This run uses the ASAP7 PDK with modified .lib files. The gates' delay, capacitance and power values were changed, so the results differ from those of the original ASAP7. The other PDK files (.lef, .gds, wire RC) are unchanged.

### config.mk
export PLATFORM = asap7
export DESIGN_NAME = xc_malu_mul_iter_flat
export DESIGN_NICKNAME = d
export VERILOG_FILES = /design/src/rtl/xc_malu_mul_iter_if.sv /design/src/rtl/xc_malu_mul_iter.sv /design/src/flat_wrapper.sv
export SDC_FILE = /design/constraint.sdc
export NUM_CORES = 1
export LEC_CHECK = 0
export ABC_AREA = 1
export BC_NLDM_LIB_FILES = /design/modified/asap7sc7p5t_AO_RVT_FF_nldm_211120.lib /design/modified/asap7sc7p5t_INVBUF_RVT_FF_nldm_220122.lib /design/modified/asap7sc7p5t_OA_RVT_FF_nldm_211120.lib /design/modified/asap7sc7p5t_SIMPLE_RVT_FF_nldm_211120.lib /design/modified/asap7sc7p5t_SEQ_RVT_FF_nldm_220123.lib
export BUFFER_PORTS_ARGS = -buffer_cell BUFx3_ASAP7_75t_R
export CORE_ASPECT_RATIO = 0.9
export CORE_MARGIN = 2
export CORE_UTILIZATION = 55
export CORNER = BC
export DETAILED_ROUTE_END_ITERATION = 8
export GPL_ROUTABILITY_DRIVEN = 0
export PLACE_DENSITY = 0.79
export SLEW_MARGIN = 0
export SYNTH_ARGS = -nofsm -noshare
export SYNTH_HDL_FRONTEND = slang
export SYNTH_SLANG_ARGS = --single-unit
### constraint.sdc
# times in ps, capacitances in fF
create_clock -name clock -period 180 [get_ports clock]
set_clock_uncertainty 15 [all_clocks]
set_input_delay 9 -clock clock [delete_from_list [all_inputs] [get_ports clock]]
set_output_delay 9 -clock clock [all_outputs]
set_load 0.5 [all_outputs]
### src/rtl/xc_malu_mul_iter_if.sv
// Request/response handshake and shared packed-adder port group between the MALU and
// its iterative multiplier. The master side is the MALU, the slave side the multiplier.
interface xc_malu_mul_iter_if;
  localparam int unsigned XLEN = 32;

  logic [XLEN-1:0] rs1;
  logic [XLEN-1:0] rs2;
  logic            valid;
  logic            lhs_signed;
  logic            rhs_signed;
  logic            op_hi;
  logic            op_clmul;
  logic            flush;

  logic [XLEN-1:0] padd_lhs;
  logic [XLEN-1:0] padd_rhs;
  logic            padd_sub;
  logic [XLEN-1:0] padd_cout;
  logic [XLEN-1:0] padd_result;

  logic [XLEN-1:0] result;
  logic            ready;

  modport master (
    output rs1, rs2, valid, lhs_signed, rhs_signed, op_hi, op_clmul, flush,
    output padd_cout, padd_result,
    input  padd_lhs, padd_rhs, padd_sub,
    input  result, ready
  );

  modport slave (
    input  rs1, rs2, valid, lhs_signed, rhs_signed, op_hi, op_clmul, flush,
    input  padd_cout, padd_result,
    output padd_lhs, padd_rhs, padd_sub,
    output result, ready
  );
endinterface

### src/rtl/xc_malu_mul_iter.sv
// Iterative radix-2 shift-and-add multiplier (mul/mulh/mulhu/mulhsu) sharing the MALU adder.
// Optional carry-less multiply datapath is built when XC_MALU_MUL_CLMUL_EN is defined.
module xc_malu_mul_iter (
  input  logic               clock,
  input  logic               resetn,
  xc_malu_mul_iter_if.slave  bus
);
  localparam int unsigned XLEN = 32;
  localparam int unsigned PW   = 2 * XLEN;
  localparam int unsigned CW   = 6;
  localparam logic [CW-1:0] LAST_STEP = CW'(XLEN - 1);

  typedef enum logic [1:0] {
    IDLE = 2'd0,
    RUN  = 2'd1,
    DONE = 2'd2
  } state_t;

  state_t            state;
  logic [PW-1:0]     acc;
  logic [XLEN-1:0]   mcand;
  logic [XLEN-1:0]   mplier;
  logic [CW-1:0]     cnt;
  logic              neg;
  logic              ready_q;

  logic              lhs_neg_c;
  logic              rhs_neg_c;
  logic [XLEN-1:0]   lhs_mag_c;
  logic [XLEN-1:0]   rhs_mag_c;
  logic [XLEN-1:0]   addend_c;
  logic [XLEN-1:0]   step_hi_c;
  logic              step_carry_c;
  logic              adder_en_c;
  logic [PW-1:0]     prod_c;
  logic              unused_c;

  assign addend_c = mplier[0] ? mcand : '0;

`ifdef XC_MALU_MUL_CLMUL_EN
  logic clmul;

  // Carry-less mode uses raw operands and an XOR step instead of the shared adder.
  assign lhs_neg_c    = bus.lhs_signed & bus.rs1[XLEN-1] & ~bus.op_clmul;
  assign rhs_neg_c    = bus.rhs_signed & bus.rs2[XLEN-1] & ~bus.op_clmul;
  assign adder_en_c   = (state == RUN) & ~clmul;
  assign step_hi_c    = clmul ? (acc[PW-1:XLEN] ^ addend_c) : bus.padd_result;
  assign step_carry_c = ~clmul & bus.padd_cout[XLEN-1];
  assign unused_c     = ^bus.padd_cout[XLEN-2:0];
`else
  assign lhs_neg_c    = bus.lhs_signed & bus.rs1[XLEN-1];
  assign rhs_neg_c    = bus.rhs_signed & bus.rs2[XLEN-1];
  assign adder_en_c   = (state == RUN);
  assign step_hi_c    = bus.padd_result;
  assign step_carry_c = bus.padd_cout[XLEN-1];
  assign unused_c     = ^{bus.op_clmul, bus.padd_cout[XLEN-2:0]};
`endif

  // Magnitudes; |0x80000000| wraps to itself and is then treated as unsigned.
  assign lhs_mag_c = lhs_neg_c ? (~bus.rs1 + XLEN'(1)) : bus.rs1;
  assign rhs_mag_c = rhs_neg_c ? (~bus.rs2 + XLEN'(1)) : bus.rs2;

  assign bus.padd_lhs = adder_en_c ? acc[PW-1:XLEN] : '0;
  assign bus.padd_rhs = adder_en_c ? addend_c : '0;
  assign bus.padd_sub = 1'b0;

  // op_hi is held stable by the MALU while the result is presented.
  assign prod_c     = neg ? (~acc + PW'(1)) : acc;
  assign bus.result = ready_q ? (bus.op_hi ? prod_c[PW-1:XLEN] : prod_c[XLEN-1:0]) : '0;
  assign bus.ready  = ready_q;

  always_ff @(posedge clock) begin
    if (!resetn) begin
      state   <= IDLE;
      acc     <= '0;
      mcand   <= '0;
      mplier  <= '0;
      cnt     <= '0;
      neg     <= 1'b0;
      ready_q <= 1'b0;
`ifdef XC_MALU_MUL_CLMUL_EN
      clmul   <= 1'b0;
`endif
    end else if (bus.flush) begin
      state   <= IDLE;
      cnt     <= '0;
      ready_q <= 1'b0;
    end else begin
      // ready trails entry into DONE by one clock
      ready_q <= (state == DONE);
      unique case (state)
        IDLE: begin
          if (bus.valid) begin
            mcand  <= lhs_mag_c;
            mplier <= rhs_mag_c;
            neg    <= lhs_neg_c ^ rhs_neg_c;
            acc    <= '0;
            cnt    <= '0;
            state  <= RUN;
`ifdef XC_MALU_MUL_CLMUL_EN
            clmul  <= bus.op_clmul;
`endif
          end
        end
        RUN: begin
          acc    <= {step_carry_c, step_hi_c, acc[XLEN-1:1]};
          mplier <= mplier >> 1;
          cnt    <= cnt + CW'(1);
          if (cnt == LAST_STEP) begin
            state <= DONE;
          end
        end
        DONE: begin
          state <= DONE;
        end
        default: begin
          state <= IDLE;
        end
      endcase
    end
  end
endmodule

### src/flat_wrapper.sv
// flat-port wrapper written by rule: the top's interface ports become plain ports
module xc_malu_mul_iter_flat 
  (clock, resetn, bus_rs1, bus_rs2, bus_valid, bus_lhs_signed, bus_rhs_signed, bus_op_hi, bus_op_clmul, bus_flush, bus_padd_cout, bus_padd_result, bus_padd_lhs, bus_padd_rhs, bus_padd_sub, bus_result, bus_ready);
  xc_malu_mul_iter_if bus_i ();
  input  logic clock;
  input  logic resetn;
  input wire logic [$bits(bus_i.rs1)-1:0] bus_rs1;
  input wire logic [$bits(bus_i.rs2)-1:0] bus_rs2;
  input wire logic [$bits(bus_i.valid)-1:0] bus_valid;
  input wire logic [$bits(bus_i.lhs_signed)-1:0] bus_lhs_signed;
  input wire logic [$bits(bus_i.rhs_signed)-1:0] bus_rhs_signed;
  input wire logic [$bits(bus_i.op_hi)-1:0] bus_op_hi;
  input wire logic [$bits(bus_i.op_clmul)-1:0] bus_op_clmul;
  input wire logic [$bits(bus_i.flush)-1:0] bus_flush;
  input wire logic [$bits(bus_i.padd_cout)-1:0] bus_padd_cout;
  input wire logic [$bits(bus_i.padd_result)-1:0] bus_padd_result;
  output wire logic [$bits(bus_i.padd_lhs)-1:0] bus_padd_lhs;
  output wire logic [$bits(bus_i.padd_rhs)-1:0] bus_padd_rhs;
  output wire logic [$bits(bus_i.padd_sub)-1:0] bus_padd_sub;
  output wire logic [$bits(bus_i.result)-1:0] bus_result;
  output wire logic [$bits(bus_i.ready)-1:0] bus_ready;
  assign bus_i.rs1 = bus_rs1;
  assign bus_i.rs2 = bus_rs2;
  assign bus_i.valid = bus_valid;
  assign bus_i.lhs_signed = bus_lhs_signed;
  assign bus_i.rhs_signed = bus_rhs_signed;
  assign bus_i.op_hi = bus_op_hi;
  assign bus_i.op_clmul = bus_op_clmul;
  assign bus_i.flush = bus_flush;
  assign bus_i.padd_cout = bus_padd_cout;
  assign bus_i.padd_result = bus_padd_result;
  assign bus_padd_lhs = bus_i.padd_lhs;
  assign bus_padd_rhs = bus_i.padd_rhs;
  assign bus_padd_sub = bus_i.padd_sub;
  assign bus_result = bus_i.result;
  assign bus_ready = bus_i.ready;
  xc_malu_mul_iter u_core (.clock(clock), .resetn(resetn), .bus(bus_i));
endmodule
### asap7_excerpts/config.mk
# Excerpt of asap7/config.mk
# A value set with ?= is a default, which the design's own settings replace.
export DONT_USE_CELLS          = *x1p*_ASAP7* *xp*_ASAP7*
export DONT_USE_CELLS          += SDF* ICG*
export PLACE_DENSITY ?= 0.60
export MIN_ROUTING_LAYER       ?= M2
export MIN_CLK_ROUTING_LAYER   ?= M4
export MAX_ROUTING_LAYER       ?= M7
### asap7_excerpts/tech.lef
# Excerpt of asap7/lef/asap7_tech_1x_201209.lef
LAYER M1
  TYPE ROUTING ;
  DIRECTION VERTICAL ;
  PITCH 0.036 ;
  WIDTH 0.018 ;
END M1
LAYER M2
  TYPE ROUTING ;
  DIRECTION HORIZONTAL ;
  WIDTH 0.018 ;
  PITCH 0.045 0.036 ;
END M2
LAYER M3
  TYPE ROUTING ;
  DIRECTION VERTICAL ;
  PITCH 0.036 ;
  WIDTH 0.018 ;
END M3
LAYER M4
  TYPE ROUTING ;
  DIRECTION HORIZONTAL ;
  PITCH 0.048 ;
  WIDTH 0.024 ;
END M4
LAYER M5
  TYPE ROUTING ;
  DIRECTION VERTICAL ;
  PITCH 0.048 ;
  WIDTH 0.024 ;
END M5
LAYER M6
  TYPE ROUTING ;
  DIRECTION HORIZONTAL ;
  PITCH 0.064 ;
  WIDTH 0.032 ;
END M6
LAYER M7
  TYPE ROUTING ;
  DIRECTION VERTICAL ;
  PITCH 0.064 ;
  WIDTH 0.032 ;
  TYPE ROUTING ;
  DIRECTION VERTICAL ;
END M7
# Excerpt of asap7/lef/asap7sc7p5t_28_R_1x_220121a.lef
SITE asap7sc7p5t
  CLASS CORE ;
  SIZE 0.054 BY 0.270 ;
END asap7sc7p5t
### asap7_excerpts/setRC.tcl
# Excerpt of asap7/setRC.tcl
# Resistance in kohm and capacitance in fF, per um of wire. Final timing uses extracted values instead.
set_layer_rc -layer M2 -resistance 4.62311E-02 -capacitance 1.84542E-01
set_layer_rc -layer M3 -resistance 3.63251E-02 -capacitance 1.53955E-01
set_layer_rc -layer M4 -resistance 2.03083E-02 -capacitance 1.89434E-01
set_layer_rc -layer M5 -resistance 1.93005E-02 -capacitance 1.71593E-01
set_layer_rc -layer M6 -resistance 1.18619E-02 -capacitance 1.76146E-01
set_layer_rc -layer M7 -resistance 1.25311E-02 -capacitance 1.47030E-01
set_wire_rc -signal -resistance 3.23151E-02 -capacitance 1.73323E-01
set_wire_rc -clock -resistance 5.13971E-02 -capacitance 1.44549E-01
### asap7_excerpts/modified/cells.lib
/* modified .lib (not the original values) */
/* Excerpt of the modified library that the flow read. Cells: for some kinds of gate, the type with
   the most total area after synthesis. It also covers part of the worst setup path after synthesis.
   Delay tables are given for some arcs of that path, cut to the rows and columns near its slews and
   loads. Of an arc's conditions, only those that set its delay on the path are kept. The other
   tables are samples, cut to their first index points. All files have the units and conditions of
   the first. Everything else is left out. */
/* /design/modified/asap7sc7p5t_AO_RVT_FF_nldm_211120.lib (modified) */
library (asap7sc7p5t_AO_RVT_FF_nldm_211120) {
  delay_model : table_lookup;
  capacitive_load_unit (1,ff);
  leakage_power_unit : "1pW";
  time_unit : "1ps";
  voltage_unit : "1V";
  nom_voltage : 0.77;
  lu_table_template (delay_template_7x7_x1) {
    variable_1 : input_net_transition;
    variable_2 : total_output_net_capacitance;
  }
  power_lut_template (power_template_7x7_x1) {
    variable_1 : input_transition_time;
    variable_2 : total_output_net_capacitance;
  }
  cell (AO21x2_ASAP7_75t_R) {
    area : 0.10206;
    pin (Y) {
      direction : output;
      function : "(A1 * A2) + (B)";
      timing () {
        related_pin : "B";
        timing_sense : positive_unate;
        timing_type : combinational;
        when : "(!A1 * A2)";
        cell_fall (delay_template_7x7_x1) {
          index_1 ("5, 10, 20, 40");
          index_2 ("2.88, 5.76, 11.52");
          values ( \
            "10.5376, 12.6435, 16.3325", \
            "11.1168, 13.2209, 16.9156", \
            "12.2552, 14.3547, 18.0221", \
            "14.2328, 16.3566, 20.084" \
          );
        }
      }
    }
    pin (A1) {
      direction : input;
      capacitance : 0.452334;
    }
    pin (A2) {
      direction : input;
      capacitance : 0.463957;
    }
    pin (B) {
      direction : input;
      capacitance : 0.464142;
    }
  }
  cell (AOI21x1_ASAP7_75t_R) {
    area : 0.11664;
    leakage_power () {
      value : 101.799;
    }
    pin (Y) {
      direction : output;
      function : "(!A1 * !B) + (!A2 * !B)";
      internal_power () {
        related_pin : "B";
        when : "(!A1 * !A2)";
        rise_power (power_template_7x7_x1) {
          index_1 ("5, 10, 20");
          index_2 ("0.36, 0.72, 1.44");
          values ( \
            "0.509936, 0.517444, 0.525247", \
            "0.501354, 0.50552, 0.512867", \
            "0.508019, 0.509509, 0.512183" \
          );
        }
      }
    }
    pin (A1) {
      direction : input;
      capacitance : 0.905047;
    }
    pin (A2) {
      direction : input;
      capacitance : 0.795532;
    }
    pin (B) {
      direction : input;
      capacitance : 0.906383;
    }
  }
}
/* /design/modified/asap7sc7p5t_INVBUF_RVT_FF_nldm_220122.lib (modified) */
library (asap7sc7p5t_INVBUF_RVT_FF_nldm_211120) {
  lu_table_template (delay_template_7x7_x1) {
    variable_1 : input_net_transition;
    variable_2 : total_output_net_capacitance;
  }
  cell (BUFx2_ASAP7_75t_R) {
    area : 0.0729;
    leakage_power () {
      value : 89.588;
    }
    pin (Y) {
      direction : output;
      function : "A";
    }
    pin (A) {
      direction : input;
      capacitance : 0.403929;
    }
  }
  cell (BUFx6f_ASAP7_75t_R) {
    area : 0.1458;
    pin (Y) {
      direction : output;
      function : "A";
      timing () {
        related_pin : "A";
        timing_sense : positive_unate;
        timing_type : combinational;
        cell_rise (delay_template_7x7_x1) {
          index_1 ("5, 10, 20");
          index_2 ("2.88, 5.76");
          values ( \
            "8.94368, 10.3026", \
            "10.2042, 11.5562", \
            "12.2323, 13.6001" \
          );
        }
      }
    }
    pin (A) {
      direction : input;
      capacitance : 0.933212;
    }
  }
  cell (INVx1_ASAP7_75t_R) {
    area : 0.04374;
    leakage_power () {
      value : 47.2935;
    }
    pin (Y) {
      direction : output;
      function : "!A";
    }
    pin (A) {
      direction : input;
      capacitance : 0.492276;
    }
  }
  cell (INVx3_ASAP7_75t_R) {
    area : 0.0729;
    pin (Y) {
      direction : output;
      function : "!A";
      timing () {
        related_pin : "A";
        timing_sense : negative_unate;
        timing_type : combinational;
        cell_rise (delay_template_7x7_x1) {
          index_1 ("5, 10");
          index_2 ("1.44, 2.88, 5.76");
          values ( \
            "3.72752, 4.85992, 7.08547", \
            "4.75049, 6.22976, 8.55988" \
          );
        }
      }
    }
    pin (A) {
      direction : input;
      capacitance : 1.4108;
    }
  }
}
/* /design/modified/asap7sc7p5t_OA_RVT_FF_nldm_211120.lib (modified) */
library (asap7sc7p5t_OA_RVT_FF_nldm_211120) {
  lu_table_template (delay_template_7x7_x1) {
    variable_1 : input_net_transition;
    variable_2 : total_output_net_capacitance;
  }
  cell (OA211x2_ASAP7_75t_R) {
    area : 0.11664;
    pin (Y) {
      direction : output;
      function : "(A1 * B * C) + (A2 * B * C)";
      timing () {
        related_pin : "B";
        timing_sense : positive_unate;
        timing_type : combinational;
        when : "(A1 * !A2 * C)";
        cell_rise (delay_template_7x7_x1) {
          index_1 ("5, 10, 20");
          index_2 ("1.44, 2.88, 5.76");
          values ( \
            "12.9904, 14.8584, 17.9632", \
            "13.6531, 15.5204, 18.6266", \
            "15.0409, 16.9085, 20.0121" \
          );
        }
      }
    }
    pin (A1) {
      direction : input;
      capacitance : 0.384228;
    }
    pin (A2) {
      direction : input;
      capacitance : 0.404997;
    }
    pin (B) {
      direction : input;
      capacitance : 0.310282;
    }
    pin (C) {
      direction : input;
      capacitance : 0.317555;
    }
  }
  cell (OA21x2_ASAP7_75t_R) {
    area : 0.10206;
    leakage_power () {
      value : 82.8751;
    }
    pin (Y) {
      direction : output;
      function : "(A1 * B) + (A2 * B)";
    }
    pin (A1) {
      direction : input;
      capacitance : 0.439033;
    }
    pin (A2) {
      direction : input;
      capacitance : 0.460428;
    }
    pin (B) {
      direction : input;
      capacitance : 0.451788;
    }
  }
}
/* /design/modified/asap7sc7p5t_SIMPLE_RVT_FF_nldm_211120.lib (modified) */
library (asap7sc7p5t_SIMPLE_RVT_FF_nldm_250407) {
  lu_table_template (delay_template_7x7) {
    variable_1 : input_net_transition;
    variable_2 : total_output_net_capacitance;
  }
  power_lut_template (power_template_7x7) {
    variable_1 : input_transition_time;
    variable_2 : total_output_net_capacitance;
  }
  cell (AND2x4_ASAP7_75t_R) {
    area : 0.1458;
    pin (Y) {
      direction : output;
      function : "(A * B)";
      timing () {
        related_pin : "A";
        timing_sense : positive_unate;
        timing_type : combinational;
        cell_fall (delay_template_7x7) {
          index_1 ("5, 10");
          index_2 ("2.88, 5.76");
          values ( \
            "8.70586, 10.0668", \
            "9.74194, 11.1032" \
          );
        }
      }
    }
    pin (A) {
      direction : input;
      capacitance : 0.925198;
    }
    pin (B) {
      direction : input;
      capacitance : 0.891586;
    }
  }
  cell (AND3x1_ASAP7_75t_R) {
    area : 0.08748;
    cell_leakage_power : 71.5754;
    leakage_power () {
      value : 71.5754;
    }
    pin (Y) {
      direction : output;
      function : "(A * B * C)";
    }
    pin (A) {
      direction : input;
      capacitance : 0.535724;
    }
    pin (B) {
      direction : input;
      capacitance : 0.502207;
    }
    pin (C) {
      direction : input;
      capacitance : 0.529242;
    }
  }
  cell (NAND2x1_ASAP7_75t_R) {
    area : 0.08748;
    cell_leakage_power : 62.0694;
    leakage_power () {
      value : 62.0694;
    }
    pin (Y) {
      direction : output;
      function : "(!A) + (!B)";
      timing () {
        related_pin : "A";
        timing_sense : negative_unate;
        timing_type : combinational;
        cell_rise (delay_template_7x7) {
          index_1 ("5, 10, 20");
          index_2 ("0.72, 1.44, 2.88");
          values ( \
            "5.11826, 6.43975, 9.00854", \
            "6.20003, 7.52941, 10.1157", \
            "8.11424, 9.69599, 12.3842" \
          );
        }
      }
    }
    pin (A) {
      direction : input;
      capacitance : 0.917133;
    }
    pin (B) {
      direction : input;
      capacitance : 0.918467;
    }
  }
  cell (NOR2x1_ASAP7_75t_R) {
    area : 0.08748;
    cell_leakage_power : 60.0935;
    leakage_power () {
      value : 60.0935;
    }
    pin (Y) {
      direction : output;
      function : "(!A * !B)";
      internal_power () {
        related_pin : "B";
        rise_power (power_template_7x7) {
          index_1 ("5, 10, 20");
          index_2 ("0.72, 1.44");
          values ( \
            "0.920788, 0.942067", \
            "0.897129, 0.914776", \
            "0.892948, 0.901902" \
          );
        }
      }
    }
    pin (A) {
      direction : input;
      capacitance : 1.00228;
    }
    pin (B) {
      direction : input;
      capacitance : 1.01585;
    }
  }
  cell (NOR2x2_ASAP7_75t_R) {
    area : 0.1458;
    pin (Y) {
      direction : output;
      function : "(!A * !B)";
      timing () {
        related_pin : "B";
        timing_sense : negative_unate;
        timing_type : combinational;
        cell_fall (delay_template_7x7) {
          index_1 ("5, 10");
          index_2 ("1.44, 2.88, 5.76");
          values ( \
            "4.63582, 6.08933, 8.84215", \
            "5.69358, 7.25752, 10.0423" \
          );
        }
      }
    }
    pin (A) {
      direction : input;
      capacitance : 1.93965;
    }
    pin (B) {
      direction : input;
      capacitance : 2.04845;
    }
  }
  cell (OR4x1_ASAP7_75t_R) {
    area : 0.10206;
    cell_leakage_power : 92.1916;
    leakage_power () {
      value : 92.1916;
    }
    pin (Y) {
      direction : output;
      function : "(A) + (B) + (C) + (D)";
      timing () {
        related_pin : "A";
        timing_sense : positive_unate;
        timing_type : combinational;
        cell_rise (delay_template_7x7) {
          index_1 ("5, 10");
          index_2 ("0.72, 1.44");
          values ( \
            "6.34353, 7.6533", \
            "7.24991, 8.56126" \
          );
        }
      }
    }
    pin (A) {
      direction : input;
      capacitance : 0.56496;
    }
    pin (B) {
      direction : input;
      capacitance : 0.527735;
    }
    pin (C) {
      direction : input;
      capacitance : 0.526607;
    }
    pin (D) {
      direction : input;
      capacitance : 0.542181;
    }
  }
  cell (TIELOx1_ASAP7_75t_R) {
    area : 0.04374;
    cell_leakage_power : 1.07552;
    leakage_power () {
      value : 1.07552;
    }
    pin (L) {
      direction : output;
      function : "0";
    }
  }
  cell (XOR2x2_ASAP7_75t_R) {
    area : 0.16038;
    cell_leakage_power : 160.874;
    leakage_power () {
      value : 160.874;
    }
    pin (Y) {
      direction : output;
      function : "(A * !B) + (!A * B)";
      timing () {
        related_pin : "A";
        timing_sense : non_unate;
        timing_type : combinational;
        cell_rise (delay_template_7x7) {
          index_1 ("5, 10");
          index_2 ("1.44, 2.88, 5.76");
          values ( \
            "13.6131, 15.1367, 17.7302", \
            "14.4778, 16.0038, 18.5968" \
          );
        }
      }
    }
    pin (A) {
      direction : input;
      capacitance : 0.946035;
    }
    pin (B) {
      direction : input;
      capacitance : 1.02765;
    }
  }
}
/* /design/modified/asap7sc7p5t_SEQ_RVT_FF_nldm_220123.lib (modified) */
library (asap7sc7p5t_SEQ_RVT_FF_nldm_220123) {
  lu_table_template (delay_template_7x7) {
    variable_1 : input_net_transition;
    variable_2 : total_output_net_capacitance;
  }
  power_lut_template (passive_power_template_7x1) {
    variable_1 : input_transition_time;
  }
  cell (DFFHQNx1_ASAP7_75t_R) {
    area : 0.2916;
    leakage_power () {
      value : 111.517;
    }
    pin (QN) {
      direction : output;
      function : "IQN";
      timing () {
        related_pin : "CLK";
        timing_sense : non_unate;
        timing_type : rising_edge;
        cell_fall (delay_template_7x7) {
          index_1 ("5, 10, 20");
          index_2 ("0.72, 1.44, 2.88");
          values ( \
            "24.1657, 26.8418, 31.1741", \
            "25.3095, 27.9878, 32.3212", \
            "27.3457, 30.0248, 34.3537" \
          );
        }
      }
    }
    pin (CLK) {
      direction : input;
      capacitance : 0.448929;
      internal_power () {
        when : "(!D * !QN)";
        fall_power (passive_power_template_7x1) {
          index_1 ("5, 10, 20");
          values ( \
            "1.42338, 1.41189, 1.40166" \
          );
        }
      }
    }
    pin (D) {
      direction : input;
      capacitance : 0.534361;
    }
    ff (IQN,IQNN) {
      clocked_on : "CLK";
      next_state : "!D";
    }
  }
}
The following results are with the modified .lib, not the original.
* Cells and area after synthesis, for the excerpt's cell types
** Instances and area
- DFFHQNx1 :: number 138, total area 40.241 sq um
- AOI21x1 :: number 167, total area 19.479 sq um
- NOR2x1 :: number 177, total area 15.484 sq um
- BUFx2 :: number 180, total area 13.122 sq um
- NAND2x1 :: number 125, total area 10.935 sq um
- INVx1 :: number 190, total area 8.311 sq um
- OA21x2 :: number 70, total area 7.144 sq um
- AND3x1 :: number 81, total area 7.086 sq um
- OA211x2 :: number 53, total area 6.182 sq um
- XOR2x2 :: number 32, total area 5.132 sq um
- OR4x1 :: number 7, total area 0.714 sq um
- BUFx6f :: number 4, total area 0.583 sq um
- AND2x4 :: number 1, total area 0.146 sq um
- INVx3 :: number 2, total area 0.146 sq um
- NOR2x2 :: number 1, total area 0.146 sq um
- AO21x2 :: number 1, total area 0.102 sq um
- TIELOx1 :: number 1, total area 0.044 sq um
- other types (17) :: number 412, total area 44.119 sq um
- total :: number 1642, total area 179.115 sq um

* Slew, load and delay along the worst setup path after synthesis
No wires, ideal clock.
** Launch
- Kind :: flip-flop to flip-flop
- Clock arrival at the launching flip-flop :: 0.0 ps
** Arcs
- DFFHQNx1 :: timing arc CLK to QN, transitions rise to fall, input slew 0.0 ps, load 0.93 fF, cell delay 23.8 ps, output arrival 23.8 ps
- BUFx6f :: timing arc A to Y, transitions fall to fall, input slew 10.6 ps, load 4.71 fF, cell delay 11.7 ps, output arrival 35.5 ps
- INVx3 :: timing arc A to Y, transitions fall to rise, input slew 5.9 ps, load 2.05 fF, cell delay 4.4 ps, output arrival 39.9 ps
- NOR2x2 :: timing arc B to Y, transitions rise to fall, input slew 5.3 ps, load 2.57 fF, cell delay 5.8 ps, output arrival 45.7 ps
- AO21x2 :: timing arc B to Y, transitions fall to fall, input slew 10.3 ps, load 3.71 fF, cell delay 11.8 ps, output arrival 57.5 ps
- AND2x4 :: timing arc A to Y, transitions fall to fall, input slew 7.0 ps, load 2.30 fF, cell delay 8.8 ps, output arrival 66.3 ps
- INVx3 :: timing arc A to Y, transitions fall to rise, input slew 3.9 ps, load 2.55 fF, cell delay 4.3 ps, output arrival 70.7 ps
- BUFx6f :: timing arc A to Y, transitions rise to rise, input slew 5.6 ps, load 4.89 fF, cell delay 10.0 ps, output arrival 80.7 ps
- BUFx6f :: timing arc A to Y, transitions rise to rise, input slew 6.6 ps, load 4.58 fF, cell delay 10.1 ps, output arrival 90.9 ps
- AO21x1 :: timing arc B to Y, transitions rise to rise, input slew 6.4 ps, load 0.31 fF, cell delay 4.9 ps, output arrival 95.7 ps
- OA211x2 :: timing arc B to Y, transitions rise to rise, input slew 2.9 ps, load 0.76 fF, cell delay 11.8 ps, output arrival 107.5 ps
- BUFx4f :: timing arc A to Y, transitions rise to rise, input slew 5.3 ps, load 0.53 fF, cell delay 8.4 ps, output arrival 116.0 ps
** End of the path
- Arrival time :: 116.0 ps
- Data required time :: 154.0 ps
- Path slack :: 38.0 ps

The following results are with the modified .lib, not the original.
==> flow_summary.yaml <==
run_status:
  outcome: "complete, but fails checks"
  violations: "negative hold slack, negative setup slack"
setup_path:
  arrival_ps: 173
  crit_slowest_cell: "DFFHQNx1"
  cp-end-kind: "output port"
  reg2regPathDepth: 14
  critPathKind: "flip-flop to output port"
  cp-start-kind: "flip-flop"
  r2r_setup_slack_ps: 3
  regToRegEndpoint: "u_core.mplier[26]"
  cp_max_fo: 16
  path_delay_family: "buffers and inverters"
  cp_cell_sequence: "BUFx10 > BUFx6f > AOI21x1 > AOI21x1 > AOI21x1 > OAI21x1 > AOI21x1 > BUFx3"
  cp_common_cell: "AOI21x1"
  critical_path_buf_inv_count: 3
  crit_required_ps: 156
  crit_start: "u_core.neg"
  max_stage_delay_ps: 33
  r2r_start: "u_core.state[1]"
cts:
  worstSkewPairLatency_ps: 46
  cts_max_level: 4
  cts_tree: "built"
  clk_pin_slew_ps: 10
  clk_path_buf_depth: 2
  cts.sinks: 138
  root_buffer: "BUFx4"
  numCtsBuffers: 17
finish:
  nets: 2393
  drive_gt1_share_pct: 49.4
  final_core_util_pct: 76.1
  areaGrowthSynthToFinish_pct: 34.7
  antennaDiodeCount: 0
yosys:
  yosysTopAreaCell: "DFFHQNx1"
  yosysSeqAreaShare_pct: 22.5
  ys_ff_latch: 138
  yosysMostFrequentCell: "INVx1"
  synth_common_cells: "INVx1, AO21x1, BUFx2"
  synth_cell_types: 34
  ys_warn_count: 1
  synth_fp_nets: 1778
  synth_top_area_share_pct: 22.5
  synthFlopType: "DFFHQNx1"
  netlist_instances: 1642
  postSynthAreaPerCell_sq_um: 0.109
  async_reset_ff_share_pct: 0
  syn_area_sq_um: 179
  synth.area.top_cells: "DFFHQNx1, AOI21x1, AO21x1, NOR2x1, BUFx2"
routing:
  wl_m4_microns: 882
  drc_errors: 0
  wl_m3_mm: 3.36
  dr.pass1.iters: 4
  drt_wl_total_mm: 6.41
  via_per_inst: 7.80
  drt-initial-drc-count: 490
  postRouteAntennaNets: 0
  vias: 18670
  drt-wirelength-per-cell_microns: 2.68
  wl_m2_mm: 1.73
hold_path:
  hp-class: "primary input to flip-flop"
  hold_depth: 6
  min_from: "resetn"
  hold_end: "u_core.neg"
sta:
  finalHoldViolations: 1
  max_slew_margin_pct: 66.4
  setup_viol: 56
  fmax_mhz: 5090
  rsz0062_at_grt: "true"
  hold_ws_ps: -0.103
  fin_tns_setup_ps: -481
  min_period_over_period_pct: 109
  min_period_ps: 197
  setup_ws_ps: -16.6
  tightest_slew_ps: 107
  slew_violations: 0
power:
  p_leak_uw: 0.163
  max-vdd-ir-drop_uv: 10800
  power_density_nw_per_um2: 27200
floorplanning:
  io_pins: 234
  fp-row-count: 62
  start_util_pct: 56.5
  dieArea_sq_um: 486
  die_h_microns: 21.1
  fp.dieW_microns: 23.0
  core-area_sq_um: 317
global_route:
  grt_max_degree: 131
  grt_pass1_vias: 15899
  grt_usage_pct: 13.4
  grt_pass1_wl_mm: 8.45
  overflow: 0
placed_design:
  pre_cts_ws_ps: 19.4
  io_buffers: 200
  hpwl_mm: 3.54
flow_run:
  cap_viol_max_count: 0
through the flow:
stage	hold slack [ps]	std cells	cell area, sq um	total power, uW
after CTS	-25.7	2280	231	6340
after detailed placement	2.57	1799	189	4080
final	-0.103	2393	241	6570
after global placement	2.46	1799	189	4070
after floorplan	-7.07	1642	179	3920
after global routing	-0.413	2393	241	6640
area by class of cell:
class                      instances  area (sq um)
tap                              124          3.62
clock buffer                      22          4.74
timing repair inverter             1        0.0875
clock inverter                     9          2.00
fill                            1176          76.0
inverter                         193          8.66
sequential                       138          40.6
timing repair buffer             792          64.4
multi-input combinational       1113           117
tie                                1        0.0437
report_power, final:
part	total (uW)	switching [uW]	leakage, uW	internal, uW
sequential	2540	67.5	0.0175	2470
combinational	2190	778	0.140	1410
clock	1840	500	0.00583	1340
registers in the layout (all words and copies together) (netlist names):
name / count
u_core.acc: 64
u_core.mcand: 32
u_core.mplier: 32
u_core.cnt: 6
u_core.state: 2
u_core.bus.ready: 1
u_core.neg: 1
kinds of logic (layout without fill, tap and decap cells):
group	count (synthesis)	count (layout)	share of synthesized area, %
AND/OR/NAND/NOR	489	489	25.0
AO/OA/AOI/OAI	577	577	35.2
XOR/XNOR	47	47	4.21
buffers and inverters	390	1017	13.2
other	1	1	0.0244
flip-flops	138	138	22.5
worst max-delay path by stage:
| stage | to | slack, ps | cells past startpoint |
|---|---|---|---|
| finish | bus_result[15] | -17 | 8 |
| global route | bus_result[18] | -19 | 10 |
| CTS | bus_result[18] | -13 | 10 |
| detailed placement | bus_result[18] | 19 | 10 |
| global placement | bus_result[18] | 22 | 10 |
| floorplan | u_core.acc[48] | 38 | 11 |
per-layer routing:
| metal | vias to the layer above | GRT usage, % | share of wire [%] |
|---|---|---|---|
| M1 | 6631 | - | - |
| M2 | 9618 | 26.1 | 27 |
| M3 | 2005 | 29.5 | 52 |
| M4 | 397 | 4.45 | 14 |
| M5 | 15 | 4.29 | 6.4 |
| M6 | 4 | 0.0628 | 0.22 |
| M7 | - | 0 | 0.19 |
worst reg2reg max path, stage by stage, from the launching register on:
cell and delay [ps]:
DFFHQNx1 34, INVx3 6, NOR2x2 9, AO21x2 8
BUFx3 12, AND2x6 13, INVx8 7, BUFx12f 14
AO21x1 10, AOI21x1 4, BUFx2 10, INVx1 4
BUFx2 10, AOI21x1 4, BUFx2 11
placed cells by master (no fill, tap or decap), drive strengths merged:
| cell | synthesis | routed |
|---|---|---|
| BUF | 197 | 814 |
| INV | 193 | 198 |
| AO21 | 185 | 185 |
| NOR2 | 178 | 178 |
| AOI21 | 167 | 167 |
| DFFHQN | 138 | 138 |
| NAND2 | 126 | 126 |
| AND3 | 81 | 81 |
| OA21 | 70 | 70 |
| OAI21 | 59 | 59 |
| OA211 | 53 | 53 |
| AND2 | 47 | 47 |
| XOR2 | 32 | 32 |
| AND4 | 23 | 23 |
| NAND3 | 16 | 16 |
| AO32 | 16 | 16 |
| AOI211 | 15 | 15 |
| XNOR2 | 15 | 15 |
| OR4 | 7 | 7 |
| AOI221 | 7 | 7 |
| OR2 | 6 | 6 |
| AO31 | 5 | 5 |
| CKINVDC | 0 | 5 |
| OR3 | 3 | 3 |
| NOR3 | 2 | 2 |
| TIELO | 1 | 1 |
what timing repair did:
action | 4_1_cts | 5_1_grt
endpoints found under the setup margin | 64 | 88
endpoints found under the hold margin | 135 | 80
hold buffers | 382 | 93
pin swaps | 33 | 30
cloned | 0 | 3
setup buffers | 68 | 17
gates resized for setup | 58 | 30
Power figures use the tool's default switching activity.
